### src/rtl/wb_arbiter_rv32i_pkg.sv
// Shared widths, source encoding and helpers for the write-back arbiter.
// Source codes double as grant-vector bit positions.
package wb_arbiter_rv32i_pkg;

  localparam int XLEN       = 32;
  localparam int REG_ADDR_W = 5;
  localparam int WR_CNT_W   = 16;

  typedef enum logic {
    SRC_ALU = 1'b0,
    SRC_MEM = 1'b1
  } src_e;

  typedef struct packed {
    logic                  we;
    logic [REG_ADDR_W-1:0] addr;
    logic [XLEN-1:0]       data;
  } wb_out_t;

  // True when a pending or in-flight write targets the decode read address.
  function automatic logic addr_hit(input logic [REG_ADDR_W-1:0] rs,
                                    input logic                  pending,
                                    input logic [REG_ADDR_W-1:0] rd);
    return pending && (rd == rs);
  endfunction

endpackage

### src/rtl/wb_arbiter_rv32i_rr_arbiter2.sv
// Two-requester round-robin arbiter with a registered last-grant pointer.
// gnt is combinational; nothing is granted while reset is high.
module rr_arbiter2
  import wb_arbiter_rv32i_pkg::*;
(
  input  logic       clock,
  input  logic       reset,
  input  logic [1:0] req,
  output logic [1:0] gnt
);

  src_e last_grant;

  always_comb begin
    gnt = 2'b00;
    if (!reset) begin
      if (req == 2'b11) begin
        // On conflict the source that did not win last time goes first.
        gnt = (last_grant == SRC_ALU) ? 2'b10 : 2'b01;
      end else begin
        gnt = req;
      end
    end
  end

  always_ff @(posedge clock) begin
    if (reset) begin
      last_grant <= SRC_ALU;
    end else if (gnt[SRC_MEM]) begin
      last_grant <= SRC_MEM;
    end else if (gnt[SRC_ALU]) begin
      last_grant <= SRC_ALU;
    end
  end

endmodule

### src/rtl/wb_arbiter_rv32i.sv
// Merges ALU and load-unit write-backs onto one register-file write port,
// with a one-cycle registered output stage and decode hazard flags.
module wb_arbiter_rv32i
  import wb_arbiter_rv32i_pkg::*;
(
  input  logic                  clock,
  input  logic                  reset,
  input  logic                  alu_valid,
  output logic                  alu_ready,
  input  logic [REG_ADDR_W-1:0] alu_rd,
  input  logic [XLEN-1:0]       alu_data,
  input  logic                  mem_valid,
  output logic                  mem_ready,
  input  logic [REG_ADDR_W-1:0] mem_rd,
  input  logic [XLEN-1:0]       mem_data,
  output logic                  cu_rdwrite,
  output logic [REG_ADDR_W-1:0] rd_addr,
  output logic [XLEN-1:0]       rd_in,
  input  logic [REG_ADDR_W-1:0] rs1_addr,
  input  logic [REG_ADDR_W-1:0] rs2_addr,
  output logic                  rs1_busy,
  output logic                  rs2_busy,
  output logic [WR_CNT_W-1:0]   alu_wr_count,
  output logic [WR_CNT_W-1:0]   mem_wr_count
);

  // Handshake: a source presents valid with stable rd/data; the transfer
  // happens at the posedge where valid && ready. ready depends only on the
  // arbitration decision, because the output stage never stalls.
  logic [1:0] gnt;
  wb_out_t    out_q;

  rr_arbiter2 u_rr (
    .clock (clock),
    .reset (reset),
    .req   ({mem_valid, alu_valid}),
    .gnt   (gnt)
  );

  assign alu_ready = gnt[SRC_ALU];
  assign mem_ready = gnt[SRC_MEM];

  always_ff @(posedge clock) begin
    if (reset) begin
      out_q        <= '0;
      alu_wr_count <= '0;
      mem_wr_count <= '0;
    end else begin
      out_q <= '0;
      // Writes to x0 are accepted but never reach the register file.
      if (gnt[SRC_ALU]) begin
        if (alu_rd != '0) begin
          out_q        <= '{we: 1'b1, addr: alu_rd, data: alu_data};
          alu_wr_count <= alu_wr_count + WR_CNT_W'(1);
        end
      end else if (gnt[SRC_MEM]) begin
        if (mem_rd != '0) begin
          out_q        <= '{we: 1'b1, addr: mem_rd, data: mem_data};
          mem_wr_count <= mem_wr_count + WR_CNT_W'(1);
        end
      end
    end
  end

  assign cu_rdwrite = out_q.we;
  assign rd_addr    = out_q.addr;
  assign rd_in      = out_q.data;

  assign rs1_busy = (rs1_addr != '0) &&
                    (addr_hit(rs1_addr, cu_rdwrite, rd_addr) ||
                     addr_hit(rs1_addr, alu_valid, alu_rd)   ||
                     addr_hit(rs1_addr, mem_valid, mem_rd));

  assign rs2_busy = (rs2_addr != '0) &&
                    (addr_hit(rs2_addr, cu_rdwrite, rd_addr) ||
                     addr_hit(rs2_addr, alu_valid, alu_rd)   ||
                     addr_hit(rs2_addr, mem_valid, mem_rd));

endmodule

### config.mk
export PLATFORM = ihp-sg13g2
export DESIGN_NAME = wb_arbiter_rv32i
export DESIGN_NICKNAME = d
export VERILOG_FILES = /design/src/rtl/wb_arbiter_rv32i_pkg.sv /design/src/rtl/wb_arbiter_rv32i_rr_arbiter2.sv /design/src/rtl/wb_arbiter_rv32i.sv
export SDC_FILE = /design/constraint.sdc
export NUM_CORES = 1
export LEC_CHECK = 0
export BUFFER_PORTS_ARGS = -buffer_cell sg13g2_buf_2
export CAP_MARGIN = 20
export CORE_MARGIN = 35
export CORE_UTILIZATION = 53
export CTS_CLUSTER_SIZE = 6
export DETAILED_ROUTE_END_ITERATION = 8
export GPL_TIMING_DRIVEN = 0
export PLACE_DENSITY = 0.88
export SLEW_MARGIN = 15
export SYNTH_ARGS = -nofsm -noshare
export SYNTH_HDL_FRONTEND = slang
export SYNTH_SLANG_ARGS = --single-unit
### constraint.sdc
create_clock -name clock -period 1.9 [get_ports clock]
set_clock_uncertainty 0.1 [all_clocks]
set_input_delay 0.095 -clock clock [delete_from_list [all_inputs] [get_ports clock]]
set_output_delay 0.095 -clock clock [all_outputs]
set_load 0.005 [all_outputs]
==> impl_results.md, run 1 <==
* Fraction of layout cells with a size suffix above 1 at between 20% and 30%
* Crit-path most repeated cell: buf_2
* Worst path cell trace: dlygate4sd3_1 -> buf_2 -> nor4_2 -> a221oi_1 -> buf_2 -> buf_1 -> buf_2 -> buf_1 -> a22oi_1 -> dlygate4sd3_1 -> inv_1
* Initial Util at between 50% and 60%
* Main area contributors after synthesis: dfrbpq_1 56%, xor2_1 9.3%, a22oi_1 6.4%
* Core area at 0.0110 mm²
* Outcome: finished with violations
* Synth-to-layout area growth at 60.9%
* Critical path's largest stage delay at between 0.4 and 0.5 ns
* Top cells by count, synth: 71 x dfrbpq_1, 45 x inv_1, 40 x xor2_1
* CP required at 2.02 ns
* Synth Warn # at 1
* Initial antenna violation count at 0
* Total power draw at between 0.003 and 0.004 W
* Final routed DRC violation total at 0
* Vias in the first global route at 3930
* Final Critical Period at 1.84 ns
* FF+latch area at 0.00348 mm²
* Seq cells post-synth at 71
* Die height at between 150 and 200 µm
* Vias at 4395
* # rows at 27
* Fillers at approximately 280
* H-tree depth at 4
* Final count of hold timing violations at 0
* Routability Congestion at 0.600
* Register area share after synthesis at between 50% and 60%
* Mapped Cells at 346
* Arr. time, crit path at about 2.0 ns
* Synth area leader: dfrbpq_1
* Average size of a mapped cell at about 18 µm²
* Cts bufs inserted at 17
* Num ports at 162
* Final wirelength at 25800 µm
* FMAX at 0.545 GHz
* Worst reg-to-reg setup slack at about 0.1 ns
* Maximum VDD drop at between 3 and 4 mV
* Area occupied by multi-input gates at between 0.002 and 0.0025 mm²
* Wl on Metal2 at between 10000 and 15000 µm
* Final number of setup-violating endpoints at 0
* CTS tree: built
* First-pass GRT wire length at approximately 34000 µm
* Worst Tran Pin Value at 0.397 ns
* Post-DR wirelength/cell at about 37 µm
* Die ar. at roughly 0.032 mm²
* Drt pass-1 iters at 4
* Clock sinks at 71
* Final HPWL DP at 15400 µm
* Clock Tree Buf Depth at 2
* Final max-slew violation count at 0
* Nets at ~780
* Synth unique cells at 28
* Buffer and inverter count on the worst path at 8
* # Taps at 0
* # diodes at 0
* Failing checks: fanout limit
* Slew Limit Headroom at around 84%
* Prevailing post-synth register cell: dfrbpq_1
* Post-Syn Area at 0.00623 mm²
* Unrepaired setup endpoints after global routing: false
* Routed Antenna Nets at 0
* Critical Path Fanout Max at 8
* Total gr overflow at 0
* Pwr Density at 364 mW/mm²
* Final period util at between 90% and 100%
* Top Family by Delay on Critical Path: buffers and inverters
* Vias per cell at between 6 and 7
* Clock Latency Late Sink at 0.33 ns
* Fin Setup TNS at 0 ns
* Synth top area share at 55.8%
* Metal4 routed WL at around 3600 µm
* Metal3 routed wirelength at 8390 µm
* Critical Path Start Type: input port
* Clock-pin slew on the worst setup and hold paths at ~0.03 ns
* Max-cap violation count at 0
* Clk root buf: buf_4
* CP max-delay cell: dlygate4sd3_1
* Port bufs at between 150 and 200
* Max-fanout violation count at 1
* Largest net degree at the start of global routing at 17
* Lkg Pwr at approximately 170 nW
* GRT Resource Usage Total at a little over 10%
* Die width at between 150 and 200 µm
* Most frequent cell after synthesis: dfrbpq_1
* Hold WC Path Type: in -> reg
* Critical path type: in -> reg
* First DRT Iteration DRCs at roughly 670
* Critical Path End Type: flip-flop
[flip-flops by register name, indices dropped and copies added, names as in the netlist]
name	count
mem_wr_count	16
rd_in	32
u_rr.last_grant	1
alu_wr_count	16
rd_addr	5
cu_rdwrite	1
[per-stage QoR]
step	hold WS, ns	cell area [µm²]	setup WS [ns]	std cells	util (%)
2_1_floorplan	0.106	6740	0.668	416	-
3_3_place_gp	0.172	8190	0.495	576	74.3
3_5_place_dp	0.175	8300	0.164	591	75.3
4_1_cts	0.0698	10000	0.0552	694	90.7
5_1_grt	0.0962	10000	0.0525	696	91.0
6_report	0.0913	10000	0.0649	696	91.0
[path summary, 6_finish.rpt]
check | from | end | cells past startpoint
max | alu_rd[3] | rd_in[22] | 11
min reg2reg | alu_wr_count[15] | alu_wr_count[15] | 1
min | reset | alu_wr_count[15] | 4
max reg2reg | u_rr.last_grant | rd_in[22] | 9
[routing by layer]
metal | track usage, % | up-vias | part of all wire (%)
Metal1 | - | 1863 | -
Metal2 | 29.6 | 2094 | 53
Metal3 | 11.5 | 422 | 33
Metal4 | 1.92 | 16 | 14
Metal5 | 0 | - | 0.26
[timing repair]
| action | CTS | global route |
|---|---|---|
| setup buffers | 0 | 2 |
| hold buffers | 77 | 0 |
| hold endpoints to repair | 39 | 0 |
| resized for setup | 0 | 3 |
| endpoints found under the setup margin | 0 | 9 |
[report_power, final]
| part | total, W | switching [W] | internal, W |
|---|---|---|---|
| logic | 0.000428 | 0.000201 | 0.000226 |
| clock network | 0.00111 | 0.000459 | 0.000649 |
| registers | 0.00211 | 0.0000214 | 0.00209 |
[tightest hold or removal path: cells and delay by family]
| family | cells | cell delay [ns] |
|---|---|---|
| buffers and inverters | 2 | 0.23 |
| and+or+nand+nor | 1 | 0.12 |
| AOI/OAI and AO/OA | 1 | 0.04 |
[cell usage in the layout (no fill, tap or decap), drive strengths merged, types with 14 or more instances in the layout]
| cell type | instances |
|---|---|
| tiehi | 71 |
| dlygate4sd3 | 77 |
| nand3 | 18 |
| inv | 54 |
| buf | 211 |
| nor4 | 15 |
| nand4 | 17 |
| xor2 | 40 |
| nor2 | 27 |
| dfrbpq | 71 |
| xnor2 | 14 |
| a22oi | 37 |
[layout make-up]
class,instances,area share [%]
Buffer,17,1.41
Clock buffer,17,3.91
Clock inverter,9,0.489
Inverter,45,2.44
Multi-Input combinational cell,212,23.7
Sequential cell,71,34.7
Tie cell,71,5.14
Timing Repair Buffer,254,28.3
[logic make-up after synthesis]
family / after synthesis / share of synthesized area (%)
buffers and inverters: 62 / 6.17
AO/OA/AOI/OAI: 51 / 8.86
XOR/XNOR: 54 / 12.6
other: 1 / 0.116
AND/OR/NAND/NOR: 106 / 16.2
multiplexers: 1 / 0.291
flip-flops: 71 / 55.8
Note: power is estimated with default switching activity, not from simulation.
==> inputs of run 2 (changes only) <==
--- a/config.mk
+++ b/config.mk
@@ -12,7 +12,9 @@
 export CTS_CLUSTER_SIZE = 6
 export DETAILED_ROUTE_END_ITERATION = 8
 export GPL_TIMING_DRIVEN = 0
+export HOLD_SLACK_MARGIN = 0.05
 export PLACE_DENSITY = 0.88
+export RECOVER_POWER = 50
 export SLEW_MARGIN = 15
 export SYNTH_ARGS = -nofsm -noshare
 export SYNTH_HDL_FRONTEND = slang
==> constraint.sdc (replaced) <==
create_clock -name clock -period 1.9 [get_ports clock]
set_clock_uncertainty 0.1 [all_clocks]
set_input_delay 0.095 -clock clock [delete_from_list [all_inputs] [get_ports clock]]
set_output_delay 0.095 -clock clock [all_outputs]
set_load 0.01 [all_outputs]
==> run 2 against run 1 <==
  * The flow still finishes with violations (fanout limit)
  * Combinational power barely moved
  * Global-route usage unchanged
  * Sequential share of layout area up 0.46 points
  * Sequential power about the same
==> impl_results.md, run 2 (synthesis gave the netlist of run 1 again) <==
* Outcome: finished with violations (unchanged)
* Failing checks: fanout limit (unchanged)
* Total gr overflow at 0 (unchanged)
* Maximum VDD drop at 3.87 mV (was 3.82 mV)
* Area occupied by multi-input gates at 0.00237 mm² (about the same)
* Initial Util at 56.5% (unchanged)
* Synth-to-layout area growth at 58.8% (was 60.9%)
* # diodes at 0 (unchanged)
* # rows at 27 (unchanged)
* Post-DR wirelength/cell at 36.9 µm (was 37.0 µm)
* Fin Setup TNS at 0 ns (unchanged)
* Final number of setup-violating endpoints at 0 (unchanged)
* Critical Path End Type: flip-flop (unchanged)
* Clock sinks at 71 (unchanged)
* Worst reg-to-reg setup slack at 0.11 ns (was 0.10 ns)
* Hold Crit Start: reset (unchanged)
* H-tree depth at 4 (unchanged)
* Critical path's largest stage delay at 0.42 ns (about the same)
* Core area at 0.0110 mm² (unchanged)
* # Taps at 0 (unchanged)
* Reg2reg path depth at 9 (unchanged)
* Hold path cells at 4 (unchanged)
* Nets at 777 (unchanged)
* GRT Resource Usage Total at 10.2% (unchanged)
* Global route hottest layer: Metal2 (unchanged)
* Final period util at 96.9% (was 96.6%)
* Worst Tran Pin Value at 0.405 ns (was 0.397 ns)
* Die width at 178 µm (unchanged)
* Largest net degree at the start of global routing at 17 (unchanged)
* Unrepaired setup endpoints after global routing: false (unchanged)
* Lkg Pwr at 161 nW (was 165 nW)
* Pwr Density at 368 mW/mm² (was 364 mW/mm²)
* Vias per cell at 6.26 (was 6.31)
* Worst hold endpoint: alu_wr_count[15] (unchanged)
* Critical Path Fanout Max at 8 (unchanged)
* Clk root buf: buf_4 (unchanged)
* Routed Antenna Nets at 0 (unchanged)
* Final HPWL DP at 15400 µm (unchanged)
* Critical path type: in -> reg (unchanged)
* First-pass GRT wire length at 34100 µm (unchanged)
* CP required at 2.02 ns (about the same)
* Max-fanout violation count at 1 (unchanged)
* Metal2 usage at 29.6% (unchanged)
* CTS tree: built (unchanged)
* Fillers at 336 (was 281)
* Arr. time, crit path at 1.96 ns (was 1.95 ns)
* Vias in the first global route at 3930 (unchanged)
* Vias at 4359 (was 4395)
* Commonest non-fill, non-tap cell in the layout: buf_1 (was buf_2)
* CP max-delay cell: dlygate4sd3_1 (unchanged)
* Commonest non-fill, non-tap cells in the layout: 101 x buf_1, 92 x buf_2, 77 x dlygate4sd3_1, 71 x dfrbpq_1, 71 x tiehi (was 162 x buf_2, 77 x dlygate4sd3_1, 71 x dfrbpq_1, 71 x tiehi, 54 x inv_1)
* Number of flip-flops under the largest register name at 32 (unchanged)
* Port bufs at 160 (unchanged)
* Worst path cell trace: dlygate4sd3_1 -> buf_2 -> nor4_2 -> a221oi_1 -> buf_2 -> buf_1 -> buf_2 -> buf_1 -> a22oi_1 -> dlygate4sd3_1 -> inv_1 (unchanged)
* Clock-pin slew on the worst setup and hold paths at 0.03 ns (about the same)
* Final count of hold timing violations at 0 (unchanged)
* Crit-path most repeated cell: buf_2 (unchanged)
* R2R Path End: rd_in[22] (unchanged)
* Initial antenna violation count at 0 (unchanged)
* Critical Path Start Type: input port (unchanged)
* Clock Latency Late Sink at 0.33 ns (about the same)
* Drt pass-1 iters at 5 (was 4)
* Final routed DRC violation total at 0 (unchanged)
* Die height at 178 µm (unchanged)
* Hold WC Path Type: in -> reg (unchanged)
* Grt Metal3 use at 11.5% (unchanged)
* Setup WS post-layout at 0.0595 ns (was 0.0649 ns)
* Final wirelength at 25700 µm (was 25800 µm)
* First DRT Iteration DRCs at 643 (was 666)
* Fraction of layout cells with a size suffix above 1 at 16.1% (was 26.3%)
* Post-place setup slack at 0.164 ns (unchanged)
* Final Critical Period at 1.84 ns (about the same)
* Max-cap violation count at 0 (unchanged)
* Num ports at 162 (unchanged)
* Routability Congestion at 0.600 (unchanged)
* R2R Path Start: u_rr.last_grant (unchanged)
* Die ar. at 0.0318 mm² (unchanged)
* GRT Metal4 Usage at 1.92% (unchanged)
* Cts bufs inserted at 17 (unchanged)
* Slew Limit Headroom at 83.9% (was 84.2%)
* FF+latch area at 0.00348 mm² (unchanged)
* Clock Tree Buf Depth at 2 (unchanged)
* FMAX at 0.543 GHz (was 0.545 GHz)
* Final max-slew violation count at 0 (unchanged)
-- run 2: how the worst max path moves through the flow --
| stage | cells past startpoint | to | start | slack (ns) |
|---|---|---|---|---|
| global route | 11 | rd_in[22] | alu_rd[3] | 0.05 |
| finish | 11 | rd_in[22] | alu_rd[3] | 0.06 |
| global placement | 7 | rd_in[30] | u_rr.last_grant | 0.50 |
| detailed placement | 11 | rd_in[7] | reset | 0.16 |
| CTS | 11 | rd_in[2] | alu_rd[3] | 0.06 |
| floorplan | 5 | mem_wr_count[15] | mem_wr_count[3] | 0.65 |
-- run 2: final cells by class --
type / instances / share of cell area, %
sequential: 71 / 35.1
timing repair buffer: 254 / 27.4
multi-input combinational: 212 / 23.9
tie: 71 / 5.21
clock buffer: 17 / 3.96
inverter: 45 / 2.48
buffer: 17 / 1.43
clock inverter: 9 / 0.495
-- run 2: power by group --
| group | internal [W] | switching [W] | total (W) |
|---|---|---|---|
| clock | 0.000648 | 0.000452 | 0.00110 |
| combinational | 0.000215 | 0.000213 | 0.000428 |
| sequential | 0.00209 | 0.0000207 | 0.00211 |
-- run 2: worst max-delay path: cells and delay by family --
kind,cells,cell delay [ns]
AO/OA/AOI/OAI,2,0.25
AND/OR/NAND/NOR,1,0.17
buffers and inverters,8,1.43
-- run 2: through the flow --
| step | total power, W | cell area [µm²] | std cells | hold WS, ns | utilization [%] |
|---|---|---|---|---|---|
| finish | 0.00364 | 9900 | 696 | 0.0861 | 89.8 |
| global route | 0.00374 | 9900 | 696 | 0.0866 | 89.8 |
| CTS | 0.00358 | 10000 | 694 | 0.0698 | 90.7 |
| detailed placement | 0.00242 | 8300 | 591 | 0.175 | 75.3 |
| global placement | 0.00240 | 8190 | 576 | 0.172 | 74.3 |
| floorplan | 0.00225 | 6740 | 416 | 0.106 | - |
-- run 2: layer usage --
metal | up-vias | wire (µm)
Metal1 | 1867 | -
Metal2 | 2034 | 13500
Metal3 | 450 | 8380
Metal4 | 8 | 3700
Metal5 | - | 53
-- run 2: what timing repair did --
item                       CTS  global route
setup buffers                0             2
setup endpoints to repair    0             9
resized for setup            0             3
hold buffers                77             0
hold endpoints to repair    39             0
==> inputs of run 3 (changes only) <==
--- a/config.mk
+++ b/config.mk
@@ -5,15 +5,15 @@
 export SDC_FILE = /design/constraint.sdc
 export NUM_CORES = 1
 export LEC_CHECK = 0
-export BUFFER_PORTS_ARGS = -buffer_cell sg13g2_buf_2
 export CAP_MARGIN = 20
 export CORE_MARGIN = 35
-export CORE_UTILIZATION = 53
+export CORE_UTILIZATION = 55
 export CTS_CLUSTER_SIZE = 6
 export DETAILED_ROUTE_END_ITERATION = 8
+export DONT_BUFFER_PORTS = 1
 export GPL_TIMING_DRIVEN = 0
 export HOLD_SLACK_MARGIN = 0.05
-export PLACE_DENSITY = 0.88
+export PLACE_DENSITY = 0.74
 export RECOVER_POWER = 50
 export SLEW_MARGIN = 15
 export SYNTH_ARGS = -nofsm -noshare
==> run 3 against run 2 <==
  * The flow still finishes with violations (fanout limit)
  * Global-route usage decreased by 1.9 points
  * Cell count decreased by 23%
  * Clock power decreased by 4%
  * Critical path type is now reg -> reg
  * First-iteration DRC count decreased by 53%
  * Worst setup slack improved by 0.14 ns
  * Power decreased by 4.6%
  * Combinational power decreased by 38%
  * Die area decreased by 2.2%
  * Critical endpoint is now rd_in[8]
  * Count of clock-buffer cells in the layout unchanged
  * Maximum frequency increased by 8.3%
==> impl_results.md, run 3 (synthesis gave the netlist of run 1 again) <==
* Outcome: finished with violations (unchanged)
* Failing checks: fanout limit (unchanged)
* Metal4 routed WL at 1220 µm (was 3700 µm)
* Worst path cell trace: inv_1 -> a221oi_1 -> buf_1 -> buf_1 -> buf_2 -> buf_1 -> a22oi_1 -> dlygate4sd3_1 -> inv_1 (was dlygate4sd3_1 -> buf_2 -> nor4_2 -> a221oi_1 -> buf_2 -> buf_1 -> buf_2 -> buf_1 -> a22oi_1 -> dlygate4sd3_1 -> inv_1)
* Routability Congestion at 0.619 (was 0.600)
* Net switching power at 0.000578 W (was 0.000685 W)
* FF+latch area at 0.00348 mm² (unchanged)
* Core area at 0.0108 mm² (was 0.0110 mm²)
* Max-fanout violation count at 1 (unchanged)
* Initial antenna violation count at 0 (unchanged)
* Design area at 0.00859 mm² (was 0.00990 mm²)
* Port bufs at 0 (was 160)
* Final max-slew violation count at 0 (unchanged)
* Placed Area at 0.00681 mm² (was 0.00830 mm²)
* Switching portion of total power at 16.6% (was 18.8%)
* Commonest non-fill, non-tap cells in the layout: 80 x dlygate4sd3_1, 71 x dfrbpq_1, 71 x tiehi, 54 x inv_1, 40 x xor2_1 (was 101 x buf_1, 92 x buf_2, 77 x dlygate4sd3_1, 71 x dfrbpq_1, 71 x tiehi)
* Clk root buf: buf_4 (unchanged)
* Largest net degree at the start of global routing at 17 (unchanged)
* Pwr Density at 404 mW/mm² (was 368 mW/mm²)
* Total gr overflow at 0 (unchanged)
* Commonest non-fill, non-tap cell in the layout: dlygate4sd3_1 (was buf_1)
* Critical Path Fanout Max at 8 (unchanged)
* CP required at 2.01 ns (was 2.02 ns)
* Reg2reg path depth at 9 (unchanged)
* Wl on Metal2 at 10800 µm (was 13500 µm)
* Internal power at 0.00289 W (was 0.00295 W)
* Critical Path End Type: flip-flop (unchanged)
* Initial Util at 57.6% (was 56.5%)
* First-pass GRT wire length at 27200 µm (was 34100 µm)
* Die width at 176 µm (was 178 µm)
* Critical path type: reg -> reg (was in -> reg)
* # rows at 27 (unchanged)
* Post-DR wirelength/cell at 36.9 µm (about the same)
* CTS tree: built (unchanged)
* Cts bufs inserted at 17 (unchanged)
* First DRT Iteration DRCs at 305 (was 643)
* Final number of setup-violating endpoints at 0 (unchanged)
* Critical path's largest stage delay at 0.38 ns (was 0.42 ns)
* Arr. time, crit path at 1.82 ns (was 1.96 ns)
* Fraction of layout cells with a size suffix above 1 at 3.73% (was 16.1%)
* Maximum VDD drop at 5.30 mV (was 3.87 mV)
* Vias at 3251 (was 4359)
* Final count of hold timing violations at 0 (unchanged)
* Metal3 routed wirelength at 7750 µm (was 8380 µm)
* Top Family by Delay on Critical Path: buffers and inverters (unchanged)
* Clock power share at 30.6% (was 30.2%)
* Clock Tree Buf Depth at 2 (unchanged)
* Vias in the first global route at 3018 (was 3930)
* Hold WC Path Type: in -> reg (unchanged)
* Top layer used by detailed routing: Metal5 (unchanged)
* Final HPWL DP at 13700 µm (was 15400 µm)
* Clock sinks at 71 (unchanged)
* Fillers at 398 (was 336)
* H-tree depth at 4 (unchanged)
* WP depth at 9 (was 11)
* Max-cap violation count at 0 (unchanged)
* Clock Latency Late Sink at 0.33 ns (about the same)
* Worst Tran Pin Value at 0.376 ns (was 0.405 ns)
* Nets at 617 (was 777)
* Final period util at 89.5% (was 96.9%)
* Synth-to-layout area growth at 37.8% (was 58.8%)
* CP max-delay cell: dlygate4sd3_1 (unchanged)
* Seq pwr share at 61.7% (was 58.0%)
* # Taps at 0 (unchanged)
* Clock-pin slew on the worst setup and hold paths at 0.03 ns (about the same)
* Area occupied by multi-input gates at 0.00236 mm² (was 0.00237 mm²)
* Final Critical Period at 1.70 ns (was 1.84 ns)
* Fin Setup TNS at 0 ns (unchanged)
* Drt pass-1 iters at 4 (was 5)
* Die height at 176 µm (was 178 µm)
* Unrepaired setup endpoints after global routing: false (unchanged)
* Combinational share of power at 7.7% (was 11.7%)
* Number of flip-flops under the largest register name at 32 (unchanged)
* Critical Path Start Type: flip-flop (was input port)
* # diodes at 0 (unchanged)
* Lkg Pwr at 209 nW (was 161 nW)
* FMAX at 0.588 GHz (was 0.543 GHz)
* Buffer and inverter count on the worst path at 7 (was 8)
* Hold path cells at 5 (was 4)
* Crit-path most repeated cell: buf_1 (was buf_2)
* Num ports at 162 (unchanged)
* Die ar. at 0.0311 mm² (was 0.0318 mm²)
* GRT Resource Usage Total at 8.33% (was 10.2%)
* Final routed DRC violation total at 0 (unchanged)
* Vias per cell at 6.07 (was 6.26)
* Slew Limit Headroom at 85.0% (was 83.9%)
* Final wirelength at 19800 µm (was 25700 µm)
* Routed Antenna Nets at 0 (unchanged)
[run 3: changes by cell type in the layout (fill, tap and decap cells not counted)]
cell,change
dlygate4sd3_1,+3
buf_2,-91
nor4_1,+1
nor4_2,-1
buf_1,-72
[run 3: metal layers]
metal | global-route usage (%) | vias up
Metal5 | 0 | -
Metal4 | 0.155 | 4
Metal3 | 11.4 | 199
Metal2 | 23.0 | 1500
Metal1 | - | 1548
[run 3: timing repair]
| action | CTS | global route |
|---|---|---|
| hold buffers | 80 | 0 |
| hold endpoints to repair | 51 | 0 |
| setup buffers | 0 | 0 |
| gates resized for setup | 0 | 1 |
| setup endpoints to repair | 0 | 1 |
[run 3: layout make-up]
class	count	area share [%]
clock inverters	9	0.571
clock buffers	17	4.56
plain buffers	17	1.63
inverters	45	2.85
tie cells	71	6.00
multi-input cells	212	27.5
repair buffers	94	16.4
flip-flops and latches	71	40.5
[run 3: power by group through the flow]
stage | Clock [W] | Combinational, W | Sequential, W
final | 0.00106 | 0.000267 | 0.00214
after detailed placement | 0 | 0.000140 | 0.00216
after CTS | 0.00108 | 0.000246 | 0.00214
after floorplan | 0 | 0.000111 | 0.00214
after global placement | 0 | 0.000129 | 0.00216
after global routing | 0.00114 | 0.000287 | 0.00215
[run 3: final timing paths]
kind / start / slack [ns] / end
setup / recovery: u_rr.last_grant / 0.20 / rd_in[8]
setup reg to reg: u_rr.last_grant / 0.20 / rd_in[8]
hold / removal: mem_valid / 0.05 / alu_wr_count[6]
hold reg to reg: alu_wr_count[15] / 0.24 / alu_wr_count[15]
[run 3: worst min-delay path: stages]
cell	delay (ns)
a221oi_1	0.07
buf_1	0.10
nand4_1	0.07
xor2_1	0.08
nor2_1	0.04
[run 3: through the flow]
step                worst slack [ns]  util (%)  total power, W  hold slack (ns)  cells
finish                         0.200      79.3         0.00347           0.0543    536
global route                  0.0789      79.3         0.00357           0.0815    536
CTS                           0.0697      79.1         0.00347           0.0589    532
detailed placement             0.115      62.9         0.00230            0.111    426
global placement               0.416      62.3         0.00229            0.109    416
floorplan                      0.646         -         0.00225            0.106    416
